This design was run with a modified .lib file in place of the original IHP SG13G2 PDK's. Gate delays, capacitances and power were changed (see the excerpt below), so these are not the results of the original IHP SG13G2. The PDK's .lef, .gds and wire RC files are unchanged.

--- config.mk ---
export PLATFORM = ihp-sg13g2
export DESIGN_NAME = regfile_port_ctrl
export DESIGN_NICKNAME = d
export VERILOG_FILES = /design/src/rtl/regfile_port_ctrl_pkg.sv /design/src/rtl/regfile_scoreboard.sv /design/src/rtl/regfile_port_ctrl.sv
export SDC_FILE = /design/constraint.sdc
export NUM_CORES = 1
export LEC_CHECK = 0
export BUFFER_PORTS_ARGS = -buffer_cell sg13g2_buf_2
export CORE_MARGIN = 25
export CORE_UTILIZATION = 51
export DETAILED_ROUTE_END_ITERATION = 7
export LIB_FILES = /design/modified/sg13g2_stdcell_typ_1p20V_25C.lib
export PLACE_DENSITY_LB_ADDON = 0.1
export REMOVE_ABC_BUFFERS = 1
export SLEW_MARGIN = 20
export SYNTH_ARGS = -nofsm -noshare
export SYNTH_HDL_FRONTEND = slang
export SYNTH_SLANG_ARGS = --single-unit
--- constraint.sdc ---
create_clock -name clk -period 3.45 [get_ports clk]
set_input_delay 0 -clock clk [delete_from_list [all_inputs] [get_ports clk]]
set_output_delay 0 -clock clk [all_outputs]
set_load 0.01 [all_outputs]
--- src/rtl/regfile_port_ctrl_pkg.sv ---
// Shared constants for the register-file port controller.
// Register 7 is unimplemented: it never stalls, reads as zero, drops writes.
package regfile_port_ctrl_pkg;

    localparam int REG_DW = 15;
    localparam int REG_AW = 3;
    localparam int REG_N  = 7;

    localparam logic [REG_AW-1:0] REG_INVALID = 3'd7;

    function automatic logic is_impl(input logic [REG_AW-1:0] a);
        return a != REG_INVALID;
    endfunction

endpackage

--- src/rtl/regfile_scoreboard.sv ---
// Pending-write scoreboard with hazard lookup for rs1/rs2/rd.
// With BYPASS_EN, a busy register retiring this cycle is not a hazard.
module regfile_scoreboard
    import regfile_port_ctrl_pkg::*;
#(
    parameter int AW    = REG_AW,
    parameter int NREGS = REG_N
) (
    input  logic             clk,
    input  logic             rst_n,
    input  logic             set_en,
    input  logic [AW-1:0]    set_addr,
    input  logic             clr_en,
    input  logic [AW-1:0]    clr_addr,
    input  logic [AW-1:0]    rs1,
    input  logic [AW-1:0]    rs2,
    input  logic [AW-1:0]    rd,
    input  logic             rd_en,
    output logic             byp1,
    output logic             byp2,
    output logic             hazard,
    output logic [NREGS-1:0] busy
);

    logic [NREGS-1:0] busy_nxt;
    logic             b1;
    logic             b2;
    logic             bd;
    logic             bypd;

    function automatic logic lookup(
        input logic [NREGS-1:0] v,
        input logic [AW-1:0]    a
    );
        logic r;
        r = 1'b0;
        for (int i = 0; i < NREGS; i++) begin
            if (a == AW'(i)) r = v[i];
        end
        return r;
    endfunction

    always_comb begin
        b1 = lookup(busy, rs1);
        b2 = lookup(busy, rs2);
        bd = lookup(busy, rd);
`ifdef BYPASS_EN
        byp1 = b1 & clr_en & (clr_addr == rs1);
        byp2 = b2 & clr_en & (clr_addr == rs2);
        bypd = bd & clr_en & (clr_addr == rd);
`else
        byp1 = 1'b0;
        byp2 = 1'b0;
        bypd = 1'b0;
`endif
        hazard = (b1 & ~byp1) | (b2 & ~byp2)
               | (rd_en & bd & ~bypd);
    end

    // Set is applied after clear so a same-edge collision leaves the bit set.
    always_comb begin
        busy_nxt = busy;
        for (int i = 0; i < NREGS; i++) begin
            if (clr_en && clr_addr == AW'(i)) busy_nxt[i] = 1'b0;
            if (set_en && set_addr == AW'(i)) busy_nxt[i] = 1'b1;
        end
    end

    always_ff @(posedge clk or negedge rst_n) begin
        if (!rst_n) busy <= '0;
        else        busy <= busy_nxt;
    end

endmodule

--- src/rtl/regfile_port_ctrl.sv ---
// Operand read / writeback controller for the 7x15 2R1W register file.
// Optional BYPASS_EN forwards same-cycle writeback data to busy sources.
module regfile_port_ctrl
    import regfile_port_ctrl_pkg::*;
#(
    parameter int DW    = REG_DW,
    parameter int AW    = REG_AW,
    parameter int NREGS = REG_N
) (
    input  logic             clk,
    input  logic             rst_n,
    input  logic             in_valid,
    output logic             in_ready,
    input  logic [AW-1:0]    in_rs1,
    input  logic [AW-1:0]    in_rs2,
    input  logic [AW-1:0]    in_rd,
    input  logic             in_rd_en,
    output logic             out_valid,
    input  logic             out_ready,
    output logic [DW-1:0]    out_op1,
    output logic [DW-1:0]    out_op2,
    output logic [AW-1:0]    out_rd,
    output logic             out_rd_en,
    input  logic             wb_valid,
    input  logic [AW-1:0]    wb_addr,
    input  logic [DW-1:0]    wb_data,
    output logic [AW-1:0]    rf_ra1,
    output logic [AW-1:0]    rf_ra2,
    input  logic [DW-1:0]    rf_rd1,
    input  logic [DW-1:0]    rf_rd2,
    output logic [AW-1:0]    rf_wa,
    output logic [DW-1:0]    rf_wd,
    output logic             rf_we,
    output logic [NREGS-1:0] sb_busy
);

    logic          hazard;
    logic          byp1;
    logic          byp2;
    logic          issue;
    logic          wb_we;
    logic [DW-1:0] op1_nxt;
    logic [DW-1:0] op2_nxt;

    assign rf_ra1 = in_rs1;
    assign rf_ra2 = in_rs2;
    assign rf_wa  = wb_addr;
    assign rf_wd  = wb_data;
    assign wb_we  = wb_valid & is_impl(wb_addr);
    assign rf_we  = wb_we;

    assign in_ready = ~hazard & (~out_valid | out_ready);
    assign issue    = in_valid & in_ready;

    regfile_scoreboard #(
        .AW    (AW),
        .NREGS (NREGS)
    ) u_sb (
        .clk      (clk),
        .rst_n    (rst_n),
        .set_en   (issue & in_rd_en & is_impl(in_rd)),
        .set_addr (in_rd),
        .clr_en   (wb_we),
        .clr_addr (wb_addr),
        .rs1      (in_rs1),
        .rs2      (in_rs2),
        .rd       (in_rd),
        .rd_en    (in_rd_en),
        .byp1     (byp1),
        .byp2     (byp2),
        .hazard   (hazard),
        .busy     (sb_busy)
    );

    always_comb begin
        op1_nxt = rf_rd1;
        op2_nxt = rf_rd2;
        if (byp1)               op1_nxt = wb_data;
        if (byp2)               op2_nxt = wb_data;
        if (!is_impl(in_rs1))   op1_nxt = '0;
        if (!is_impl(in_rs2))   op2_nxt = '0;
    end

    always_ff @(posedge clk or negedge rst_n) begin
        if (!rst_n) begin
            out_valid <= 1'b0;
            out_op1   <= '0;
            out_op2   <= '0;
            out_rd    <= '0;
            out_rd_en <= 1'b0;
        end else if (issue) begin
            out_valid <= 1'b1;
            out_op1   <= op1_nxt;
            out_op2   <= op2_nxt;
            out_rd    <= in_rd;
            out_rd_en <= in_rd_en;
        end else if (out_ready) begin
            out_valid <= 1'b0;
        end
    end

endmodule

--- ihp-sg13g2_excerpts/config.mk ---
# From ihp-sg13g2/config.mk (excerpt)
# The design's config.mk overrides what is set with ?=.
export DONT_USE_CELLS += \
sg13g2_lgcp_1 \
sg13g2_sighold \
sg13g2_slgcp_1 \
sg13g2_dfrbp_2
export IO_PLACER_V ?= Metal2
export IO_PLACER_H ?= Metal3
export MIN_ROUTING_LAYER    ?= Metal2
export MAX_ROUTING_LAYER    ?= Metal5
--- ihp-sg13g2_excerpts/tech.lef ---
# From ihp-sg13g2/lef/sg13g2_tech.lef (excerpt)
LAYER Metal2
  TYPE ROUTING ;
  DIRECTION VERTICAL ;
  PITCH 0.48 ;
  WIDTH 0.20 ;
END Metal2
LAYER Metal3
  TYPE ROUTING ;
  DIRECTION HORIZONTAL ;
  PITCH 0.42 ;
  WIDTH 0.20 ;
END Metal3
LAYER Metal4
  TYPE ROUTING ;
  DIRECTION VERTICAL ;
  PITCH 0.48 ;
  WIDTH 0.20 ;
END Metal4
LAYER Metal5
  TYPE ROUTING ;
  DIRECTION HORIZONTAL ;
  PITCH 0.42 ;
  WIDTH 0.20 ;
END Metal5
# From ihp-sg13g2/lef/sg13g2_stdcell.lef (excerpt)
SITE CoreSite
  CLASS CORE ;
  SIZE 0.48 BY 3.78 ;
END CoreSite
--- ihp-sg13g2_excerpts/setRC.tcl ---
# From ihp-sg13g2/setRC.tcl (excerpt)
# Resistance in kohm and capacitance in pF, per um of wire. Final timing uses extracted values instead.
set_layer_rc -layer Metal2 -resistance 2.53519E-03 -capacitance 1.69121E-04
set_layer_rc -layer Metal3 -resistance 1.54329E-03 -capacitance 1.82832E-04
set_layer_rc -layer Metal4 -resistance 6.31424E-04 -capacitance 1.66454E-04
set_layer_rc -layer Metal5 -resistance 6.84051E-04 -capacitance 8.57431E-05
set_wire_rc -signal -resistance 2.07259E-03 -capacitance 1.73072E-04
set_wire_rc -clock -resistance 2.48603E-03 -capacitance 1.44812E-04
--- ihp-sg13g2_excerpts/modified/cells.lib ---
/* Modified .lib (not the original IHP SG13G2 values) */
/* Excerpt of the modified library that the flow read. Cells: for some kinds of gate, the type with
   the most instances after synthesis of the first run. It also covers part of the worst setup path
   after synthesis of the first run. Some of that path's arcs have their delay table, with only the
   index points near the path's slews and loads. Where several tables fit an arc's edges, the
   slowest sets its delay; tables that set no delay on this path are left out. Further tables are
   examples, with their first few index points only. Other cells, attributes and tables are omitted.
   */
/* /design/modified/sg13g2_stdcell_typ_1p20V_25C.lib (modified) */
library (sg13g2_stdcell_typ_1p20V_25C) {
  delay_model : table_lookup;
  capacitive_load_unit (1,pf);
  leakage_power_unit : "1pW";
  time_unit : "1ns";
  voltage_unit : "1V";
  nom_voltage : 1.2;
  power_lut_template (POWER_7x7ds1) {
    variable_1 : input_transition_time;
    variable_2 : total_output_net_capacitance;
  }
  lu_table_template (TIMING_DELAY_7x7ds1) {
    variable_1 : input_net_transition;
    variable_2 : total_output_net_capacitance;
  }
  power_lut_template (passive_POWER_7x1ds1) {
    variable_1 : input_transition_time;
  }
  cell (sg13g2_a221oi_1) {
    area : 14.5152;
    cell_leakage_power : 192.584;
    pin (Y) {
      direction : "output";
      function : "!((A1*A2)+(B1*B2)+C1)";
      timing () {
        related_pin : "A2";
        timing_sense : negative_unate;
        timing_type : combinational;
        when : "(A1 * B1 * !B2 * !C1)";
        cell_rise (TIMING_DELAY_7x7ds1) {
          index_1 ("0.0186, 0.0966, 0.174");
          index_2 ("0.001, 0.0234");
          values ( \
            "0.169628, 0.455139", \
            "0.21291, 0.500218", \
            "0.242313, 0.533707" \
          );
        }
      }
    }
    pin (A1) {
      direction : "input";
      capacitance : 0.00364886;
    }
    pin (A2) {
      direction : "input";
      capacitance : 0.00369304;
    }
    pin (B1) {
      direction : "input";
      capacitance : 0.00359717;
    }
    pin (B2) {
      direction : "input";
      capacitance : 0.00371533;
    }
    pin (C1) {
      direction : "input";
      capacitance : 0.00351276;
    }
  }
  cell (sg13g2_and2_1) {
    area : 9.072;
    cell_leakage_power : 94.9509;
    pin (X) {
      direction : "output";
      function : "(A*B)";
      internal_power () {
        related_pin : "B";
        rise_power (POWER_7x7ds1) {
          index_1 ("0.0186, 0.0966, 0.174");
          index_2 ("0.001, 0.0234");
          values ( \
            "0.00580078, 0.00609955", \
            "0.00561777, 0.00588522", \
            "0.00558443, 0.00580738" \
          );
        }
      }
    }
    pin (A) {
      direction : "input";
      capacitance : 0.0022883;
    }
    pin (B) {
      direction : "input";
      capacitance : 0.00228251;
    }
  }
  cell (sg13g2_and4_1) {
    area : 14.5152;
    pin (X) {
      direction : "output";
      function : "(A*B*C*D)";
      timing () {
        related_pin : "C";
        timing_sense : positive_unate;
        timing_type : combinational;
        cell_rise (TIMING_DELAY_7x7ds1) {
          index_1 ("0.0186, 0.0966");
          index_2 ("0.001, 0.0234");
          values ( \
            "0.151958, 0.245159", \
            "0.183663, 0.277188" \
          );
        }
      }
    }
    pin (A) {
      direction : "input";
      capacitance : 0.00213279;
    }
    pin (B) {
      direction : "input";
      capacitance : 0.00224621;
    }
    pin (C) {
      direction : "input";
      capacitance : 0.00224207;
    }
    pin (D) {
      direction : "input";
      capacitance : 0.00224924;
    }
  }
  cell (sg13g2_buf_1) {
    area : 7.2576;
    cell_leakage_power : 97.079;
    pin (X) {
      direction : "output";
      function : "A";
    }
    pin (A) {
      direction : "input";
      capacitance : 0.00226339;
    }
  }
  cell (sg13g2_buf_16) {
    area : 45.36;
    pin (X) {
      direction : "output";
      function : "A";
      timing () {
        related_pin : "A";
        timing_sense : positive_unate;
        timing_type : combinational;
        cell_rise (TIMING_DELAY_7x7ds1) {
          index_1 ("0.0186, 0.0966");
          index_2 ("0.001, 0.3744");
          values ( \
            "0.0682829, 0.158529", \
            "0.114204, 0.205907" \
          );
        }
      }
    }
    pin (A) {
      direction : "input";
      capacitance : 0.0170499;
    }
  }
  cell (sg13g2_dfrbpq_1) {
    area : 48.9888;
    cell_leakage_power : 515.621;
    pin (Q) {
      direction : "output";
      function : "IQ";
      timing () {
        related_pin : "CLK";
        timing_sense : non_unate;
        timing_type : rising_edge;
        cell_fall (TIMING_DELAY_7x7ds1) {
          index_1 ("0.0186, 0.0966");
          index_2 ("0.001, 0.0234");
          values ( \
            "0.121885, 0.165203", \
            "0.151596, 0.195014" \
          );
        }
      }
    }
    pin (CLK) {
      direction : "input";
      capacitance : 0.00288047;
      internal_power () {
        rise_power (passive_POWER_7x1ds1) {
          index_1 ("0.0186, 0.0966");
          values ( \
            "0.00905838, 0.00874161" \
          );
        }
      }
    }
    pin (D) {
      direction : "input";
      capacitance : 0.0014764;
    }
    pin (RESET_B) {
      direction : "input";
      capacitance : 0.00529013;
    }
    ff (IQ,IQN) {
      clear : "RESET_B'";
      clocked_on : "CLK";
      next_state : "D";
    }
  }
  cell (sg13g2_inv_1) {
    area : 5.4432;
    cell_leakage_power : 92.6147;
    pin (Y) {
      direction : "output";
      function : "!(A)";
      timing () {
        related_pin : "A";
        timing_sense : negative_unate;
        timing_type : combinational;
        cell_rise (TIMING_DELAY_7x7ds1) {
          index_1 ("0.0186, 0.0966");
          index_2 ("0.001, 0.0234, 0.039");
          values ( \
            "0.0185082, 0.0764072, 0.115323", \
            "0.0358501, 0.114641, 0.155108" \
          );
        }
      }
    }
    pin (A) {
      direction : "input";
      capacitance : 0.0030395;
    }
  }
  cell (sg13g2_mux2_1) {
    area : 18.144;
    cell_leakage_power : 241.412;
    pin (X) {
      direction : "output";
      function : "(!S*A0)+(S*A1)";
      timing () {
        related_pin : "A1";
        timing_sense : positive_unate;
        timing_type : combinational;
        cell_fall (TIMING_DELAY_7x7ds1) {
          index_1 ("0.0186, 0.0966");
          index_2 ("0.001, 0.0234");
          values ( \
            "0.0872942, 0.154591", \
            "0.115808, 0.183993" \
          );
        }
      }
      internal_power () {
        related_pin : "S";
        rise_power (POWER_7x7ds1) {
          index_1 ("0.0186, 0.0966, 0.174");
          index_2 ("0.001, 0.0234, 0.039");
          values ( \
            "0.00680758, 0.00709303, 0.00711365", \
            "0.00673907, 0.00701005, 0.00705385", \
            "0.00671567, 0.00693355, 0.00697975" \
          );
        }
      }
    }
    pin (A0) {
      direction : "input";
      capacitance : 0.00241908;
    }
    pin (A1) {
      direction : "input";
      capacitance : 0.00250961;
    }
    pin (S) {
      direction : "input";
      capacitance : 0.00439377;
    }
  }
  cell (sg13g2_nand3_1) {
    area : 9.072;
    cell_leakage_power : 82.8256;
    pin (Y) {
      direction : "output";
      function : "!(A*B*C)";
      timing () {
        related_pin : "A";
        timing_sense : negative_unate;
        timing_type : combinational;
        cell_rise (TIMING_DELAY_7x7ds1) {
          index_1 ("0.0186, 0.0966");
          index_2 ("0.001, 0.0234");
          values ( \
            "0.0356099, 0.124248", \
            "0.0685189, 0.183992" \
          );
        }
      }
    }
    pin (A) {
      direction : "input";
      capacitance : 0.00331174;
    }
    pin (B) {
      direction : "input";
      capacitance : 0.00346091;
    }
    pin (C) {
      direction : "input";
      capacitance : 0.00342605;
    }
  }
  cell (sg13g2_nor2b_1) {
    area : 9.072;
    cell_leakage_power : 171.941;
    pin (Y) {
      direction : "output";
      function : "!(A+!B_N)";
      timing () {
        related_pin : "A";
        timing_sense : negative_unate;
        timing_type : combinational;
        cell_rise (TIMING_DELAY_7x7ds1) {
          index_1 ("0.0186, 0.0966, 0.174");
          index_2 ("0.001, 0.0234");
          values ( \
            "0.0360284, 0.17145", \
            "0.0594192, 0.207427", \
            "0.0720286, 0.241538" \
          );
        }
      }
    }
    pin (A) {
      direction : "input";
      capacitance : 0.00292348;
    }
    pin (B_N) {
      direction : "input";
      capacitance : 0.00226593;
    }
  }
  cell (sg13g2_o21ai_1) {
    area : 9.072;
    cell_leakage_power : 134.238;
    pin (Y) {
      direction : "output";
      function : "!((A1+A2)*B1)";
      timing () {
        related_pin : "A1";
        timing_sense : negative_unate;
        timing_type : combinational;
        cell_rise (TIMING_DELAY_7x7ds1) {
          index_1 ("0.0186, 0.0966, 0.174");
          index_2 ("0.001, 0.0234");
          values ( \
            "0.0761993, 0.254935", \
            "0.108697, 0.291876", \
            "0.129828, 0.323492" \
          );
        }
      }
    }
    pin (A1) {
      direction : "input";
      capacitance : 0.00397843;
    }
    pin (A2) {
      direction : "input";
      capacitance : 0.00394191;
    }
    pin (B1) {
      direction : "input";
      capacitance : 0.00378736;
    }
  }
  cell (sg13g2_or4_1) {
    area : 14.5152;
    cell_leakage_power : 107.975;
    pin (X) {
      direction : "output";
      function : "(A+B+C+D)";
      timing () {
        related_pin : "D";
        timing_sense : positive_unate;
        timing_type : combinational;
        cell_rise (TIMING_DELAY_7x7ds1) {
          index_1 ("0.0966, 0.174, 0.3294");
          index_2 ("0.001, 0.0234");
          values ( \
            "0.140873, 0.241207", \
            "0.175716, 0.278158", \
            "0.224787, 0.332122" \
          );
        }
      }
    }
    pin (A) {
      direction : "input";
      capacitance : 0.00235494;
    }
    pin (B) {
      direction : "input";
      capacitance : 0.00227241;
    }
    pin (C) {
      direction : "input";
      capacitance : 0.00224259;
    }
    pin (D) {
      direction : "input";
      capacitance : 0.00216788;
    }
  }
}
Results with the modified .lib:
Use of the excerpt's cells after synthesis of the first run:

Cells by type
* dfrbpq_1: number 42, total area 2057.5 um2
* mux2_1: number 37, total area 671.3 um2
* and2_1: number 31, total area 281.2 um2
* buf_1: number 27, total area 196.0 um2
* o21ai_1: number 14, total area 127.0 um2
* nand3_1: number 7, total area 63.5 um2
* nor2b_1: number 6, total area 54.4 um2
* inv_1: number 5, total area 27.2 um2
* buf_16: number 3, total area 136.1 um2
* a221oi_1: number 2, total area 29.0 um2
* and4_1: number 1, total area 14.5 um2
* or4_1: number 1, total area 14.5 um2
* types not in the excerpt (14): number 31, total area 393.7 um2
* all cells: number 207, total area 4066.0 um2

Slew, load and delay along the worst setup path after synthesis of the first run:

No wires, ideal clock.

* kind: reg2reg
* launch clock arrival: 0.0000 ns

Arcs
* dfrbpq_1: arc CLK->Q, transitions rise->fall, input transition 0.0000 ns, fanout 5, load capacitance 0.0211 pF, arc delay 0.1536 ns, arrival at the output 0.1536 ns
* mux2_1: arc A1->X, transitions fall->fall, input transition 0.0569 ns, fanout 1, load capacitance 0.0036 pF, arc delay 0.1092 ns, arrival at the output 0.2628 ns
* a221oi_1: arc A2->Y, transitions fall->rise, input transition 0.0340 ns, fanout 1, load capacitance 0.0023 pF, arc delay 0.1943 ns, arrival at the output 0.4571 ns
* or4_1: arc D->X, transitions rise->rise, input transition 0.1430 ns, fanout 2, load capacitance 0.0059 pF, arc delay 0.1838 ns, arrival at the output 0.6410 ns
* and4_1: arc C->X, transitions rise->rise, input transition 0.0579 ns, fanout 1, load capacitance 0.0087 pF, arc delay 0.2001 ns, arrival at the output 0.8410 ns
* buf_8: arc A->X, transitions rise->rise, input transition 0.0708 ns, fanout 8, load capacitance 0.0718 pF, arc delay 0.1332 ns, arrival at the output 0.9743 ns
* buf_16: arc A->X, transitions rise->rise, input transition 0.0615 ns, fanout 10, load capacitance 0.0443 pF, arc delay 0.1041 ns, arrival at the output 1.0784 ns
* mux2_1: arc S->X, transitions rise->fall, input transition 0.0328 ns, fanout 1, load capacitance 0.0015 pF, arc delay 0.1315 ns, arrival at the output 1.2099 ns

* data arrival time: 1.2099 ns
* data required time: 3.3546 ns
* setup slack: 2.1447 ns

Results with the modified .lib:
==> metrics, run 1 <==
vias in the first global route=1968; fill count=348; leakage power=0.216 uW; Final nets=398; CTS H-tree lvls=3; VDD IR-drop max=0.00184 V; Ys Warns=1; run status=complete, no violations; drt total wl=9.74 mm; Metal4 wire len=81 um; FP Rows=23; drt wl/cell=28.7 um; CP Data Arrival Time=2.18 ns; initial core utilization=52.7%; Die ar.=0.0194 mm2; # diodes=0; Skew-Pair Late Insertion Delay=0.29 ns; cell taking the most area after synthesis=dfrbpq_1; max-fanout violation count=0; postcts setup bufs=0; post-cts gate resize count=0; gpl congestion=0.550; Peak Freq=0.505 GHz; clock share of power=14.8%; die height=139 um; vias per cell=5.32; Post-Syn Instances=207; CP Max Fanout=8; worst hold path depth=0; Setup CP Type=input port to flop; switching pwr=362 uW; Synth cell types=26; port bufs=100; share of cells above drive strength 1=33.9%; post-synthesis register bit count=42; Synth top area share=50.6%; Syn Std Cell Area=0.00407 mm2; Overflow after GRT=0; WP data required=3.65 ns; Seq pwr share=56.3%; Slew Viols, Final=0; routed wl Metal3=4.20 mm; Fin. Hold Viols=0; Detail Route Antenna Nets=0; Tmin final=1.98 ns; Worst-path clk slew=0.06 ns; Crit. End Element=flop; clock root cell=buf_4; top post-synthesis cells by area=dfrbpq_1 (51%), mux2_1 (17%), and2_1 (6.9%); Synth Area per Inst=19.6 um2; first-pass GRT wire length=14.2 mm; I/O pins=131; TritonCTS clock tree=built; setup TNS=0 ns; post-route clock skew=0.00650 ns; Final Cycle Share=57.3%; Power Density=266 mW/mm2; Combinational Power Share=29.0%; Metal2 WL=5.45 mm; commonest non-fill, non-tap cell in the layout=buf_2; # clock sinks=42; Max Cap Violations=0; R2R depth=7; setup violators final=0; top_reg_cell synth=dfrbpq_1; R2R Path End=out_op2[3]; largest net degree at the start of global routing=9; hold path start=wb_data[0]; worst hold path type=input port to output pin; routed vias=1805; total core area=0.00772 mm2; Sw Share=25.1%; Pre-antenna DRT Iters=4; Power Internal=1080 uW; GRT Overall Usage=6.75%; Worst slew margin=78.1%; Post-DP HPWL=7.59 mm; initial drt markers=128; most frequent cells in the layout=buf_2 (100), dfrbpq_1 (42), mux2_1 (37), dlygate4sd3_1 (35), and2_1 (31); Hold Path Sink=rf_wd[0]; reg2reg setup slack=1.67 ns; tap cells=0; PnR Total Power=1440 uW; Slew @ Worst Pin=0.550 ns; crit start category=input port; r2r startpoint=u_sb.busy[5]; post-synthesis sequential area ratio=50.6%; initial antenna violation count=0; area grow syn2layout=33.4%; DIE WIDTH=139 um; DRC=0; CTS max path bufs=2; CTS Buf Count=9; RSZ-0062 raised after global routing=false
==> metal layers <==
layer   part of all wire (%)  vias to the layer above  GRT usage (%)
Metal1                     -                      975              -
Metal2                    56                      811           17.2
Metal3                    43                       19           10.5
Metal4                  0.83                        0              0
Metal5                     0                        -              0
==> power groups by stage <==
stage | registers (uW) | clock network (uW) | logic, uW
after global placement | 823 | 0 | 396
after detailed placement | 822 | 0 | 403
after CTS | 816 | 217 | 428
after global routing | 831 | 237 | 461
final | 812 | 213 | 418
after floorplan | 842 | 0 | 146
==> cell type report <==
type	count	area, um2	area share (%)
timing repair buffer	150	1590	29.3
inverter	5	27.2	0.502
multi-input combinational	127	1590	29.3
clock inverter	6	32.7	0.602
sequential	42	2060	37.9
clock buffer	9	131	2.41
==> registers in the layout, summed over array words and instances (netlist names) <==
| register | cells |
|---|---|
| out_op1 | 15 |
| out_op2 | 15 |
| out_rd | 3 |
| out_rd_en | 1 |
| out_valid | 1 |
| u_sb.busy | 7 |
==> critical path, cell delays in order <==
cell and delay, ns:
dlygate4sd3_1 0.42, buf_2 0.12, buf_1 0.15, nand2b_1 0.13
and4_2 0.20, or4_1 0.16, and4_1 0.25, buf_1 0.24
buf_1 0.30, mux2_1 0.20
==> how the worst max path moves through the flow <==
stage / start / end / slack, ns / depth (start not counted)
floorplan: u_sb.busy[5] / out_valid / 1.70 / 5
CTS: in_rd[1] / out_op2[3] / 1.46 / 10
global placement: in_rd[0] / out_op2[13] / 1.55 / 9
finish: in_rd[1] / out_op2[3] / 1.47 / 10
global route: in_rd[1] / out_op2[3] / 1.35 / 10
detailed placement: in_rd[0] / out_op2[3] / 1.51 / 9
==> cell families (layout without fill, tap and decap cells) <==
kind of cell | after synthesis | in the layout | synth area share, %
AND/OR/NAND/NOR | 66 | 66 | 14.9
multiplexers | 42 | 42 | 19.4
flip-flops | 42 | 42 | 50.6
buffers and inverters | 38 | 170 | 10.4
AO/OA/AOI/OAI | 19 | 19 | 4.73
==> through the flow <==
step	instances	util (%)	setup WS, ns	instance area (um2)	hold WS (ns)
5_1_grt	339	70.2	1.35	5420	0.000314
6_report	339	70.2	1.47	5420	0.0000905
3_3_place_gp	289	60.7	1.55	4690	0.000264
2_1_floorplan	174	-	1.70	3670	0
4_1_cts	339	70.2	1.46	5420	0.000264
3_5_place_dp	289	60.7	1.51	4690	0.000264
==> Yosys cell counts (all sizes together), types with 4 or more instances <==
cell and instances:
dfrbpq 42, and2 31, nand2 6, nand2b 4, nor2b 6, nand3 7, inv 5, mux2 41
o21ai 14, nor3 4, buf 33
==> timing repair <==
item,CTS,global route
endpoints found under the setup margin,0,0
hold buffers,35,0
endpoints found under the hold margin,41,0
(Power assumes the default switching activity.)
==> inputs of run 2 (changes only) <==
Settings changed: CORE_UTILIZATION 51 to 47.
Clock period 3.45 ns to 1.91 ns, I/O delays scaled along.
Results with the modified .lib:
==> run 2 against run 1 <==
Clock-buffer cell count stayed put. Largest power group unchanged. Global-route usage up 0.13 points. Critical path depth is 2 lower.
==> metrics, run 2 (synthesis results as in run 1) <==
grt Metal3 use=10.3% (was 10.5%); initial antenna violation count=0 (unchanged); run status=complete, no violations (unchanged); # diodes=0 (unchanged); WHS=0.0000905 ns (unchanged); Max Cap Violations=0 (unchanged); drt total wl=10.0 mm (was 9.74 mm); GRT Overall Usage=6.88% (was 6.75%); initial drt markers=105 (was 128); Crit. End Element=flop (unchanged); postcts setup bufs=0 (unchanged); Final Cycle Share=89.2%; Fin. Hold Viols=0 (unchanged); gpl congestion=0.543 (was 0.550); GRT Metal4 Usage=0.0929% (was 0%); DIE WIDTH=143 um (was 139 um); die height=143 um (was 139 um); # clock sinks=42 (unchanged); CP Max Fanout=8 (unchanged); Tmin final=1.70 ns; max-fanout violation count=0 (unchanged); Final nets=405 (was 398); biggest registers after layout=out_op1: 15 flops, out_op2: 15 flops, u_sb.busy: 7 flops (unchanged); Worst-path clk slew=0.05 ns (was 0.06 ns); Worst slew margin=86.1% (was 78.1%); leakage power=0.256 uW (was 0.216 uW); total core area=0.00836 mm2 (was 0.00772 mm2); crit start category=input port (unchanged); commonest non-fill, non-tap cell in the layout=buf_2 (unchanged); port bufs=100 (unchanged); post-route clock skew=0.00608 ns (was 0.00650 ns); Peak Freq=0.587 GHz; Setup CP Type=input port to flop (unchanged); vias per cell=5.31 (was 5.32); first-pass GRT wire length=14.9 mm (was 14.2 mm); most frequent cells in the layout=buf_2 (100), dfrbpq_1 (42), mux2_1 (37), dlygate4sd3_1 (36), and2_1 (31) (was buf_2 (100), dfrbpq_1 (42), mux2_1 (37), dlygate4sd3_1 (35), and2_1 (31)); worst hold path type=input port to output pin (unchanged); VDD IR-drop max=0.00415 V (was 0.00184 V); TritonCTS clock tree=built (unchanged); Post-DP HPWL=7.88 mm (was 7.59 mm); Power Density=478 mW/mm2 (was 266 mW/mm2); fill count=418 (was 348); GR Layer Usage Metal2=18.0% (was 17.2%); Die ar.=0.0205 mm2 (was 0.0194 mm2); I/O pins=131 (unchanged); area grow syn2layout=34.9% (was 33.4%); setup violators final=0 (unchanged); setup TNS=0 ns (unchanged); CTS H-tree lvls=3 (unchanged); WP data required=2.11 ns (was 3.65 ns); RSZ-0062 raised after global routing=false (unchanged); Pre-antenna DRT Iters=4 (unchanged); largest net degree at the start of global routing=9 (unchanged); initial core utilization=48.6% (was 52.7%); Detail Route Antenna Nets=0 (unchanged); vias in the first global route=2117 (was 1968); Slew @ Worst Pin=0.349 ns (was 0.550 ns); clock root cell=buf_4 (unchanged); CTS Buf Count=9 (unchanged); share of cells above drive strength 1=33.2% (was 33.9%); Skew-Pair Late Insertion Delay=0.29 ns (about the same); CP Data Arrival Time=1.90 ns (was 2.18 ns); CTS max path bufs=2 (unchanged); GR peak layer=Metal2 (unchanged); DRC=0 (unchanged); drt wl/cell=29.0 um (was 28.7 um); tap cells=0 (unchanged); post-cts gate resize count=0 (unchanged); FP Rows=24 (was 23); routed vias=1836 (was 1805); Overflow after GRT=0 (unchanged); Slew Viols, Final=0 (unchanged)
[run 2: final timing paths]
check	depth (start not counted)	slack, ns	end	startpoint
setup / recovery	8	0.21	out_op2[6]	in_rd[0]
hold / removal	0	0.00009	rf_wd[0]	wb_data[0]
setup reg to reg	6	0.34	out_op2[6]	u_sb.busy[4]
hold reg to reg	1	0.26	out_op2[3]	out_op2[3]
max in group asynchronous	4	0.85	out_valid	rst_n
min in group asynchronous	2	0.40	out_op1[1]	rst_n
[run 2: per-layer routing]
layer | wire (um) | vias up
Metal1 | - | 997
Metal3 | 4150 | 20
Metal2 | 5810 | 819
Metal4 | 78 | 0
Metal5 | 0 | -
[run 2: timing repair]
action	4_1_cts	5_1_grt
hold buffers	36	0
hold endpoints to repair	40	0
setup endpoints to repair	0	0
[run 2: metrics by stage]
step           total power (uW)  util, %  setup WS (ns)  std cells  cell area [um2]
6_report                   2620     65.6          0.205        346             5480
5_1_grt                    2790     65.6         0.0999        346             5480
4_1_cts                    2650     65.6          0.215        346             5480
3_5_place_dp               2220     56.6          0.334        295             4730
3_3_place_gp               2210     56.6          0.388        295             4730
2_1_floorplan              1790        -          0.158        174             3670
[run 2: cell type report]
cell class | instances | area (um2) | share of cell area (%)
Inverter | 5 | 27.2 | 0.496
Timing Repair Buffer | 157 | 1650 | 30.0
Sequential cell | 42 | 2060 | 37.5
Multi-Input combinational cell | 127 | 1590 | 29.0
Clock buffer | 9 | 131 | 2.38
Clock inverter | 6 | 32.7 | 0.596
[run 2: worst max-delay path: stages]
cell and delay (ns):
dlygate4sd3_1 0.42, buf_2 0.14, mux2_1 0.16, a221oi_1 0.21, or4_1 0.20, and4_1 0.30
buf_1 0.27, mux2_1 0.19
[run 2: power breakdown]
group	internal, uW	switching [uW]
clock	180	198
combinational	434	338
sequential	1340	126
total	1960	663
